**config.mk**
```make
export PLATFORM = ihp-sg13g2
export DESIGN_NAME = multicycle_main_control
export DESIGN_NICKNAME = d
export VERILOG_FILES = /design/src/rtl/mips_ctrl_pkg.sv /design/src/rtl/main_control_decode.sv /design/src/rtl/multicycle_main_control.sv
export SDC_FILE = /design/constraint.sdc
export NUM_CORES = 1
export LEC_CHECK = 0
export BUFFER_PORTS_ARGS = -buffer_cell sg13g2_buf_2
export CORE_AREA = 17 17 80 83
export CTS_BUF_LIST = sg13g2_buf_16
export DETAILED_ROUTE_END_ITERATION = 8
export DIE_AREA = 0 0 97 100
export GPL_TIMING_DRIVEN = 1
export HOLD_SLACK_MARGIN = 0.06
export PLACE_DENSITY = 0.53
export SETUP_SLACK_MARGIN = 0.2
export SLEW_MARGIN = 25
export SYNTH_ARGS = -nofsm -noshare
export SYNTH_HDL_FRONTEND = slang
export SYNTH_HIERARCHICAL = 1
export SYNTH_SLANG_ARGS = --single-unit
```
**constraint.sdc**
```tcl
create_clock -name clk -period 2.3 [get_ports clk]
set_input_delay 0.115 -clock clk [delete_from_list [all_inputs] [get_ports clk]]
set_output_delay 0.115 -clock clk [all_outputs]
set_load 0.02 [all_outputs]
```
**src/rtl/mips_ctrl_pkg.sv**
```systemverilog
// Shared types and encodings for the multicycle MIPS main control FSM.
package mips_ctrl_pkg;

  // Control FSM states; encodings beyond S_ILLEGAL are unreachable and recover to S_IDLE.
  typedef enum logic [3:0] {
    S_IDLE      = 4'd0,
    S_FETCH     = 4'd1,
    S_DECODE    = 4'd2,
    S_MEM_ADDR  = 4'd3,
    S_MEM_READ  = 4'd4,
    S_MEM_WB    = 4'd5,
    S_MEM_WRITE = 4'd6,
    S_EXECUTE   = 4'd7,
    S_R_WB      = 4'd8,
    S_BRANCH    = 4'd9,
    S_JUMP      = 4'd10,
    S_ADDI_EXEC = 4'd11,
    S_ADDI_WB   = 4'd12,
    S_ILLEGAL   = 4'd13
  } state_t;

  // Primary opcodes (instr[31:26]).
  localparam logic [5:0] OP_RTYPE = 6'b000000;
  localparam logic [5:0] OP_LW    = 6'b100011;
  localparam logic [5:0] OP_SW    = 6'b101011;
  localparam logic [5:0] OP_BEQ   = 6'b000100;
  localparam logic [5:0] OP_J     = 6'b000010;
  localparam logic [5:0] OP_ADDI  = 6'b001000;

  // alu_op encodings consumed by the ALU control unit.
  localparam logic [1:0] ALUOP_ADD   = 2'b00;
  localparam logic [1:0] ALUOP_SUB   = 2'b01;
  localparam logic [1:0] ALUOP_FUNCT = 2'b10;

  // ALU operand B select.
  localparam logic [1:0] SRCB_REG    = 2'b00;
  localparam logic [1:0] SRCB_FOUR   = 2'b01;
  localparam logic [1:0] SRCB_IMM    = 2'b10;
  localparam logic [1:0] SRCB_IMM_SH = 2'b11;

  // Next-PC source select.
  localparam logic [1:0] PCSRC_ALU    = 2'b00;
  localparam logic [1:0] PCSRC_ALUOUT = 2'b01;
  localparam logic [1:0] PCSRC_JUMP   = 2'b10;

  // All datapath controls driven by the FSM, in port order.
  typedef struct packed {
    logic       pc_write;
    logic       pc_write_cond;
    logic       ior_d;
    logic       mem_read;
    logic       mem_write;
    logic       ir_write;
    logic       mem_to_reg;
    logic       reg_dst;
    logic       reg_write;
    logic       alu_src_a;
    logic [1:0] alu_src_b;
    logic [1:0] alu_op;
    logic [1:0] pc_source;
    logic       illegal_op;
  } ctrl_word_t;

  // Safe idle value: no enables, all selects at their zero encoding.
  localparam ctrl_word_t CTRL_IDLE = '0;

endpackage

```
**src/rtl/main_control_decode.sv**
```systemverilog
// Combinational state -> control word decode for the multicycle main control FSM.
module main_control_decode
  import mips_ctrl_pkg::*;
(
  input  state_t     state,
  input  logic       mem_ready,
  output ctrl_word_t ctrl
);

  // Moore decode of the current state; only the FETCH write enables follow mem_ready.
  always_comb begin
    ctrl = CTRL_IDLE;
    case (state)
      S_IDLE: begin
        ctrl = CTRL_IDLE;
      end
      S_FETCH: begin
        ctrl.mem_read  = 1'b1;
        ctrl.alu_src_b = SRCB_FOUR;
        ctrl.alu_op    = ALUOP_ADD;
        ctrl.ir_write  = mem_ready;
        ctrl.pc_write  = mem_ready;
      end
      S_DECODE: begin
        // Precompute the branch target while the opcode is being decoded.
        ctrl.alu_src_b = SRCB_IMM_SH;
        ctrl.alu_op    = ALUOP_ADD;
      end
      S_MEM_ADDR, S_ADDI_EXEC: begin
        ctrl.alu_src_a = 1'b1;
        ctrl.alu_src_b = SRCB_IMM;
        ctrl.alu_op    = ALUOP_ADD;
      end
      S_MEM_READ: begin
        ctrl.mem_read = 1'b1;
        ctrl.ior_d    = 1'b1;
      end
      S_MEM_WB: begin
        ctrl.mem_to_reg = 1'b1;
        ctrl.reg_write  = 1'b1;
        ctrl.reg_dst    = 1'b0;
      end
      S_MEM_WRITE: begin
        ctrl.mem_write = 1'b1;
        ctrl.ior_d     = 1'b1;
      end
      S_EXECUTE: begin
        ctrl.alu_src_a = 1'b1;
        ctrl.alu_src_b = SRCB_REG;
        ctrl.alu_op    = ALUOP_FUNCT;
      end
      S_R_WB: begin
        ctrl.reg_dst   = 1'b1;
        ctrl.reg_write = 1'b1;
      end
      S_BRANCH: begin
        ctrl.alu_src_a     = 1'b1;
        ctrl.alu_op        = ALUOP_SUB;
        ctrl.pc_write_cond = 1'b1;
        ctrl.pc_source     = PCSRC_ALUOUT;
      end
      S_JUMP: begin
        ctrl.pc_write  = 1'b1;
        ctrl.pc_source = PCSRC_JUMP;
      end
      S_ADDI_WB: begin
        ctrl.reg_write = 1'b1;
        ctrl.reg_dst   = 1'b0;
      end
      S_ILLEGAL: begin
        // Flag only: the instruction is dropped, no state is updated.
        ctrl.illegal_op = 1'b1;
      end
      default: begin
        ctrl = CTRL_IDLE;
      end
    endcase
  end

endmodule

```
**src/rtl/multicycle_main_control.sv**
```systemverilog
// Main control FSM for the multicycle MIPS datapath: state register, next-state logic
// and a decode sub-module producing the datapath controls from the current state.
module multicycle_main_control
  import mips_ctrl_pkg::*;
#(
  parameter bit SUPPORT_ADDI  = 1'b1,
  parameter bit MEM_HANDSHAKE = 1'b1
) (
  input  logic       clk,
  input  logic       rst_n,
  input  logic [5:0] opcode,
  input  logic       mem_ready,
  output logic       pc_write,
  output logic       pc_write_cond,
  output logic       ior_d,
  output logic       mem_read,
  output logic       mem_write,
  output logic       ir_write,
  output logic       mem_to_reg,
  output logic       reg_dst,
  output logic       reg_write,
  output logic       alu_src_a,
  output logic [1:0] alu_src_b,
  output logic [1:0] alu_op,
  output logic [1:0] pc_source,
  output logic       illegal_op
);

  state_t     state_r;
  state_t     next_s;
  ctrl_word_t ctrl_s;
  logic       mem_ready_eff_s;

  // Without a handshake the memory is assumed to complete in one cycle.
  assign mem_ready_eff_s = MEM_HANDSHAKE ? mem_ready : 1'b1;

  // Next-state selection; the opcode is taken live from the instruction register.
  always_comb begin
    next_s = S_IDLE;
    case (state_r)
      S_IDLE: next_s = S_FETCH;
      S_FETCH: begin
        if (mem_ready_eff_s) next_s = S_DECODE;
        else                 next_s = S_FETCH;
      end
      S_DECODE: begin
        case (opcode)
          OP_RTYPE:     next_s = S_EXECUTE;
          OP_LW, OP_SW: next_s = S_MEM_ADDR;
          OP_BEQ:       next_s = S_BRANCH;
          OP_J:         next_s = S_JUMP;
          OP_ADDI: begin
            if (SUPPORT_ADDI) next_s = S_ADDI_EXEC;
            else              next_s = S_ILLEGAL;
          end
          default:      next_s = S_ILLEGAL;
        endcase
      end
      S_MEM_ADDR: begin
        // A changed opcode here means the IR was disturbed; flag it rather than guess.
        if (opcode == OP_LW)      next_s = S_MEM_READ;
        else if (opcode == OP_SW) next_s = S_MEM_WRITE;
        else                      next_s = S_ILLEGAL;
      end
      S_MEM_READ: begin
        if (mem_ready_eff_s) next_s = S_MEM_WB;
        else                 next_s = S_MEM_READ;
      end
      S_MEM_WRITE: begin
        if (mem_ready_eff_s) next_s = S_FETCH;
        else                 next_s = S_MEM_WRITE;
      end
      S_EXECUTE:   next_s = S_R_WB;
      S_ADDI_EXEC: next_s = S_ADDI_WB;
      S_MEM_WB, S_R_WB, S_BRANCH, S_JUMP, S_ADDI_WB, S_ILLEGAL: next_s = S_FETCH;
      default:     next_s = S_IDLE;
    endcase
  end

  // State register; reset forces IDLE so every output drops immediately.
  always_ff @(posedge clk or negedge rst_n) begin
    if (!rst_n) state_r <= S_IDLE;
    else        state_r <= next_s;
  end

  main_control_decode u_decode (
    .state     (state_r),
    .mem_ready (mem_ready_eff_s),
    .ctrl      (ctrl_s)
  );

  assign pc_write      = ctrl_s.pc_write;
  assign pc_write_cond = ctrl_s.pc_write_cond;
  assign ior_d         = ctrl_s.ior_d;
  assign mem_read      = ctrl_s.mem_read;
  assign mem_write     = ctrl_s.mem_write;
  assign ir_write      = ctrl_s.ir_write;
  assign mem_to_reg    = ctrl_s.mem_to_reg;
  assign reg_dst       = ctrl_s.reg_dst;
  assign reg_write     = ctrl_s.reg_write;
  assign alu_src_a     = ctrl_s.alu_src_a;
  assign alu_src_b     = ctrl_s.alu_src_b;
  assign alu_op        = ctrl_s.alu_op;
  assign pc_source     = ctrl_s.pc_source;
  assign illegal_op    = ctrl_s.illegal_op;

endmodule

```
==> impl_metrics.yaml, run 1 <==
status:
  outcome: "finished clean"
finish:
  top_regs: "state_r x4"
  antenna_cells: 0
  num-fill-cells: 263
  max_flop_register: "state_r"
  largest_reg_flops: 4
  final_util: 0.358
  final_nets: 130
  syn_to_final_growth_pct: 34.3
  final_layout_size_suffix_gt1_frac: 0.269
  final_cell_mix: "buf_2, nor2_1, o21ai_1, buf_1"
  layout_commonest_cell: "buf_2"
routing:
  drc: 0
  avgViaCountPerCell: 5.45
  drtIter0Drc: 49
  wl_metal3_mm: 1.21
  route.vias.total: 648
  antenna_left: 0
  metal4_length_um: 0
  drt-pass1-iter-count: 4
  routed_wl_mm: 2.45
  wl_metal2_mm: 1.24
  wl_per_cell_um: 20.6
global_route:
  antenna_found_initial: 0
  first_global_vias: 686
  grt-ovfl-total: 0
  grt_pass1_wl_mm: 4.11
  grt_use_total: 0.0382
  grt_max_degree: 9
die:
  row_count: 16
  coreArea_mm2: 0.00377
  ioPinCount: 26
  die_height_um: 100
  taps: 0
  initial_core_util: 0.266
  die-area_mm2: 0.00970
  die_x_um: 97
sta:
  drv_fanout: 0
  slew_viol_final: 0
  setup_violations: 0
  final_hold_viol_count: 0
  setup_tns_ns: 0
  fin_crit_sh: 0.507
  tightestPinTransition_ns: 0.164
  slew-limit-headroom: 0.935
  clock_skew_ns: 0.0000317
  layout_setup_ws_ns: 1.13
  period_needed_ns: 1.17
  rsz0062_at_grt: "no"
  clock.fmax_ghz: 0.857
yosys:
  syn-num-nets: 97
  synth.distinct_cells: 26
  synthCells: 88
  yosysTopAreaCell: "dfrbpq_1"
  synth_xor_area_frac: 0.0433
  synthMuxAreaShare: 0.0181
  synthSimpleGateAreaFrac: 0.525
  synth_seq_area_share: 0.195
  synth_flop_cell: "dfrbpq_1"
  synthTopCellsByArea: "dfrbpq_1, nor2_1, o21ai_1, nand2b_1, nand3_1"
  synth_compound_area_frac: 0.132
  synth_top_area_share: 0.195
  synth_comb_area_leader: "simple AND/OR/NAND/NOR gates"
  synth-warning-count: 4
  ys_seq_elements: 4
  syn-cell-area_mm2: 0.00101
  syn_avg_cell_area_um2: 11.4
critical_path:
  r2r_end: "state_r[2]"
  cp_max_fo: 8
  worstPathCellList: "buf_1 -> buf_1 -> nand2b_1 -> o21ai_1 -> nor2b_1 -> buf_2"
  slowest_delay_ns: 0.24
  cp-start-kind: "flip-flop"
  cp.arrival_ns: 1.05
  critPathCaptureType: "primary output"
  regToRegSetupSlack_ns: 1.23
  criticalPathCategory: "reg2out"
  required_ns: 2.18
  critPathSlowestCell: "dfrbpq_1"
  r2r_start: "state_r[3]"
  worstRegToRegCells: 6
  crit_path_frequent_cell: "buf_1"
pwr:
  cellLeakagePower_nw: 157
  vdd_drop_max_mv: 3.87
  powerDensity_mw_per_mm2: 544
  finalPower_mw: 0.734
clocking:
  ctsResizeCount: 0
  clockBufferDepth: 2
  post-cts-setup-buffer-count: 0
  path_clk_slew_ns: 0.02
  root_buffer: "buf_16"
  cts_buffers: 3
  ctsHoldBuffers: 0
  cts_sinks: 4
  cts_tree: "built"
  insertion_delay_ns: 0.11
  htreeDepth: 1
placed_design:
  post-dp-hpwl_mm: 2.04
  gp_congestion: 0.515
  port_buffers: 25
  place_ws_ns: 1.23
worst_hold_path:
  hold_class: "in2async"
run:
  drv_cap: 0
-- cell usage after synthesis, drive strengths merged (3+ instances only) --
cell,count
nor2,14
or2,4
o21ai,8
buf,5
dfrbpq,4
a21oi,4
xnor2,3
nor2b,5
nand3,7
nor3,7
nand2,6
nand2b,7
-- layer usage --
layer   track usage  vias up  part of all wire
Metal2       0.0986      280              0.51
Metal1            -      366                 -
Metal3       0.0600        2              0.49
Metal4            0        0                 0
Metal5            0        -                 0
-- stage by stage --
stage / area, um^2 / instances / hold slack [ns]
after floorplan: 1010 / 88 / 0.212
after global placement: 1210 / 116 / 0.315
after detailed placement: 1210 / 116 / 0.314
after CTS: 1350 / 119 / 0.194
after global routing: 1350 / 119 / 0.194
final: 1350 / 119 / 0.196
-- how the worst max path moves through the flow --
stage	cells past startpoint	slack, ns	end	from
2_1_floorplan	4	1.37	alu_op[0]	state_r[3]
3_5_place_dp	6	1.23	state_r[2]	state_r[3]
3_3_place_gp	6	1.24	state_r[2]	state_r[3]
6_report	6	1.13	reg_write	state_r[0]
4_1_cts	6	1.13	reg_write	state_r[0]
5_1_grt	6	1.04	reg_write	state_r[0]
-- cell type report --
cell class	count	area [um^2]	area share
clock buffer	3	136	0.101
inverter	2	10.9	0.00806
sequential	4	196	0.145
timing repair buffer	33	285	0.211
multi-input combinational	77	722	0.535
-- cells by family after synthesis --
logic type,count (synthesis)
simple gates,59
compound gates,14
buf+inv,7
flops,4
xor+xnor,3
mux,1
-- where the power goes --
part / switching, mW / total (mW) / internal (mW)
registers: 0.0187 / 0.150 / 0.131
logic: 0.215 / 0.361 / 0.147
clock network: 0.0344 / 0.223 / 0.189
-- critical path: cells and delay by family, from the launching register on --
kind	cells	cell delay [ns]
simple gates	2	0.20
buf+inv	3	0.46
compound gates	1	0.05
flops	1	0.24
No activity file was read; power rests on OpenSTA's default activity.
==> inputs of run 2 (changes only) <==
clock period = 1.1 ns   (was 2.3 ns; I/O delays follow)
==> impl_metrics.yaml, run 2 (synthesized netlist as in run 1, its figures left out) <==
run:
  drv_cap: 0
sta:
  setup_tns_ns: 0
  slew-limit-headroom: 0.942
  clock.fmax_ghz: 1.15
  setup_violations: 0
  rsz0062_at_grt: "yes"
  slew_viol_final: 0
  fin_crit_sh: 0.793
  final_hold_viol_count: 0
  drv_fanout: 0
  clock_skew_ns: 0.000347
  tightestPinTransition_ns: 0.144
  period_needed_ns: 0.872
finish:
  num-fill-cells: 246
  layout_commonest_cell: "buf_2"
  final_nets: 135
  antenna_cells: 0
  final_util: 0.390
  final_layout_size_suffix_gt1_frac: 0.347
  max_flop_register: "state_r"
  largest_reg_flops: 4
  top_regs: "state_r x4"
  syn_to_final_growth_pct: 46.6
  final_cell_mix: "buf_2, nor2_1, o21ai_1, buf_1"
clocking:
  insertion_delay_ns: 0.11
  clockBufferDepth: 2
  path_clk_slew_ns: 0.02
  root_buffer: "buf_16"
  cts_tree: "built"
  htreeDepth: 1
  cts_sinks: 4
  cts_buffers: 3
  ctsHoldBuffers: 0
critical_path:
  r2r_start: "state_r[2]"
  cp-start-kind: "flip-flop"
  slowest_delay_ns: 0.22
  path_delay_family: "flip-flops"
  worstPathCellList: "buf_8 -> nand2_2 -> o21ai_1 -> nor2b_1 -> buf_2"
  cp-startpoint: "state_r[2]"
  required_ns: 1.04
  criticalPathCategory: "reg2out"
  path_buf_inv: 2
  critPathSlowestCell: "dfrbpq_1"
  cp.arrival_ns: 0.82
  critPathCaptureType: "primary output"
  cp_max_fo: 7
placed_design:
  post-dp-hpwl_mm: 2.07
  port_buffers: 25
  gp_congestion: 0.483
die:
  die_x_um: 97
  die_height_um: 100
  ioPinCount: 26
  taps: 0
  coreArea_mm2: 0.00377
  initial_core_util: 0.266
  die-area_mm2: 0.00970
  row_count: 16
global_route:
  first_global_vias: 718
  grt_pass1_wl_mm: 4.20
  grt-ovfl-total: 0
  grt_max_degree: 9
  antenna_found_initial: 0
  grt_use_total: 0.0384
pwr:
  cellLeakagePower_nw: 156
  powerDensity_mw_per_mm2: 1150
  vdd_drop_max_mv: 5.80
routing:
  wl_per_cell_um: 20.8
  wl_metal3_mm: 1.29
  wl_metal2_mm: 1.26
  drt-pass1-iter-count: 4
  route.vias.total: 711
  avgViaCountPerCell: 5.73
  drc: 0
  antenna_left: 0
  routed_wl_mm: 2.57
  drtIter0Drc: 67
  metal4_length_um: 31
status:
  outcome: "finished clean"
worst_hold_path:
  hold_class: "in2async"
run 2: worst paths after layout:
path,end,slack (ns),depth (start not counted)
setup / recovery,reg_write,0.23,5
max in group asynchronous,state_r[3],0.94,1
setup reg to reg,state_r[0],0.25,5
min in group clk,state_r[1],0.20,3
hold reg to reg,state_r[3],0.40,3
hold / removal,state_r[0],0.14,1
run 2: timing repair:
action,in CTS,in global routing
setup buffers,0,4
gates resized for setup,11,5
endpoints found under the setup margin,11,9
run 2: worst reg2reg max path, stage by stage (launching register included):
cell and delay (ns):
dfrbpq_1 0.22, buf_1 0.18, nor2_2 0.07, o21ai_1 0.09
nand3_1 0.10, o21ai_1 0.05
run 2: cell type report:
class | count | area, um^2 | share of cell area
clock buffers | 3 | 136 | 0.0924
flip-flops and latches | 4 | 201 | 0.137
inverters | 2 | 10.9 | 0.00739
repair buffers | 38 | 388 | 0.264
multi-input cells | 77 | 737 | 0.500
run 2: power by group:
group / switching, mW / internal, mW
logic: 0.479 / 0.418
clock network: 0.0729 / 0.395
registers: 0.0477 / 0.282
run 2: per-layer routing:
metal | track usage | vias to the layer above | part of all wire
Metal1 | - | 377 | -
Metal2 | 0.0959 | 325 | 0.49
Metal3 | 0.0627 | 9 | 0.50
Metal4 | 0 | 0 | 0.012
Metal5 | 0 | - | 0
run 2: per-stage QoR:
stage	instance area, um^2	hold WS, ns	setup WS [ns]	instances	power, mW
floorplan	1010	0.152	0.226	88	0.872
detailed placement	1220	0.257	0.223	117	1.09
global route	1470	0.137	0.160	124	1.80
global placement	1220	0.256	0.238	117	1.09
CTS	1420	0.138	0.206	120	1.64
finish	1470	0.139	0.228	124	1.69
==> inputs of run 3 (changes only) <==
PLACE_DENSITY = 0.55   (was 0.53)
clock period = 0.8 ns   (was 1.1 ns; I/O delays follow)
==> impl_metrics.yaml, run 3 (synthesized netlist as in run 1, its figures left out) <==
status:
  outcome: "finished with violations"
  violations: "negative setup slack"
finish:
  final_nets: 148
  syn_to_final_growth_pct: 80.3
  largest_reg_flops: 4
  layout_commonest_cell: "buf_2"
  final_layout_size_suffix_gt1_frac: 0.547
  final_cell_mix: "buf_2, buf_8, nor2_2, buf_1, o21ai_1"
  max_flop_register: "state_r"
  antenna_cells: 0
  top_regs: "state_r x4"
critical_path:
  cp.arrival_ns: 0.79
  cp_max_fo: 7
  worstPathCellList: "buf_8 -> or2_1 -> nor3_2 -> buf_2"
  critPathCaptureType: "primary output"
  slowest_delay_ns: 0.20
  required_ns: 0.76
  cp-start-kind: "flip-flop"
  critPathSlowestCell: "dfrbpq_2"
  criticalPathCategory: "reg2out"
sta:
  fin_crit_sh: 1.04
  hold_slack_ns: 0.130
  slew_viol_final: 0
  setup_violations: 5
  final_hold_viol_count: 0
  setup_tns_ns: -0.0650
  period_needed_ns: 0.831
  drv_fanout: 0
  rsz0062_at_grt: "yes"
  layout_setup_ws_ns: -0.0307
  clock_skew_ns: 0.000719
  clock.fmax_ghz: 1.20
  tightestPinTransition_ns: 0.152
  slew-limit-headroom: 0.939
placed_design:
  gp_congestion: 0.482
  post-dp-hpwl_mm: 2.00
  port_buffers: 25
  place_ws_ns: 0.0171
pwr:
  cellLeakagePower_nw: 139
  powerDensity_mw_per_mm2: 1530
  vdd_drop_max_mv: 9.04
clocking:
  cts_tree: "built"
  insertion_delay_ns: 0.12
  ctsHoldBuffers: 0
  clockBufferDepth: 2
  htreeDepth: 1
  cts_buffers: 3
  cts_sinks: 4
  path_clk_slew_ns: 0.02
  root_buffer: "buf_16"
run:
  drv_cap: 0
die:
  taps: 0
  ioPinCount: 26
  initial_core_util: 0.266
  row_count: 16
  die_x_um: 97
  die_height_um: 100
  die-area_mm2: 0.00970
  coreArea_mm2: 0.00377
worst_hold_path:
  hold_class: "in2async"
routing:
  wl_metal3_mm: 1.09
  antenna_left: 0
  drtIter0Drc: 68
  drt-pass1-iter-count: 4
  avgViaCountPerCell: 5.49
  route.vias.total: 752
  drc: 0
  metal4_length_um: 10
  wl_per_cell_um: 20.2
  wl_metal2_mm: 1.67
  routed_wl_mm: 2.77
global_route:
  grt_use_total: 0.0439
  grt-ovfl-total: 0
  grt_max_degree: 8
  grt_pass1_wl_mm: 4.61
  antenna_found_initial: 0
  first_global_vias: 773
run 3: layer usage:
layer / vias up / part of all wire / track usage
Metal4: 0 / 0.0036 / 0
Metal5: - / 0 / 0
Metal3: 4 / 0.39 / 0.0611
Metal1: 405 / - / -
Metal2: 343 / 0.60 / 0.124
run 3: final cells by class:
class,count,area (um^2)
flip-flops and latches,4,203
multi-input cells,77,840
clock buffers,3,136
repair buffers,51,622
inverters,2,10.9
fillers,236,1960
run 3: per-stage QoR:
stage               cell area, um^2  utilization  std cells  power [mW]
finish                         1810        0.480        137        2.77
global route                   1810        0.480        137        2.94
CTS                            1650        0.438        133        2.58
detailed placement             1300        0.344        120        1.61
global placement               1300        0.344        120        1.60
floorplan                      1050            -         88        1.28
run 3: path summary, 6_finish.rpt:
check                      slack, ns  cells past startpoint         end       start
max reg2reg                        0                      5  state_r[1]  state_r[2]
min                             0.13                      1  state_r[3]       rst_n
max                            -0.03                      4    ir_write  state_r[3]
max in group asynchronous       0.65                      1  state_r[0]       rst_n
min in group clk                0.18                      3  state_r[1]   opcode[3]
min reg2reg                     0.45                      4  state_r[3]  state_r[1]
run 3: power by group:
| part | switching [mW] | total, mW | internal [mW] |
|---|---|---|---|
| Combinational | 0.793 | 1.68 | 0.888 |
| Sequential | 0.0563 | 0.446 | 0.390 |
| Clock | 0.100 | 0.643 | 0.543 |
run 3: repair_timing:
item	4_1_cts	5_1_grt
gates resized for setup	18	25
endpoints found under the setup margin	21	21
setup buffers	10	4
cloned	0	0
pin swaps	5	10
run 3: worst max-delay path: cells and delay by family, from the launching register on:
family	cells	cell delay [ns]
flops	1	0.20
simple gates	2	0.27
buf+inv	2	0.21
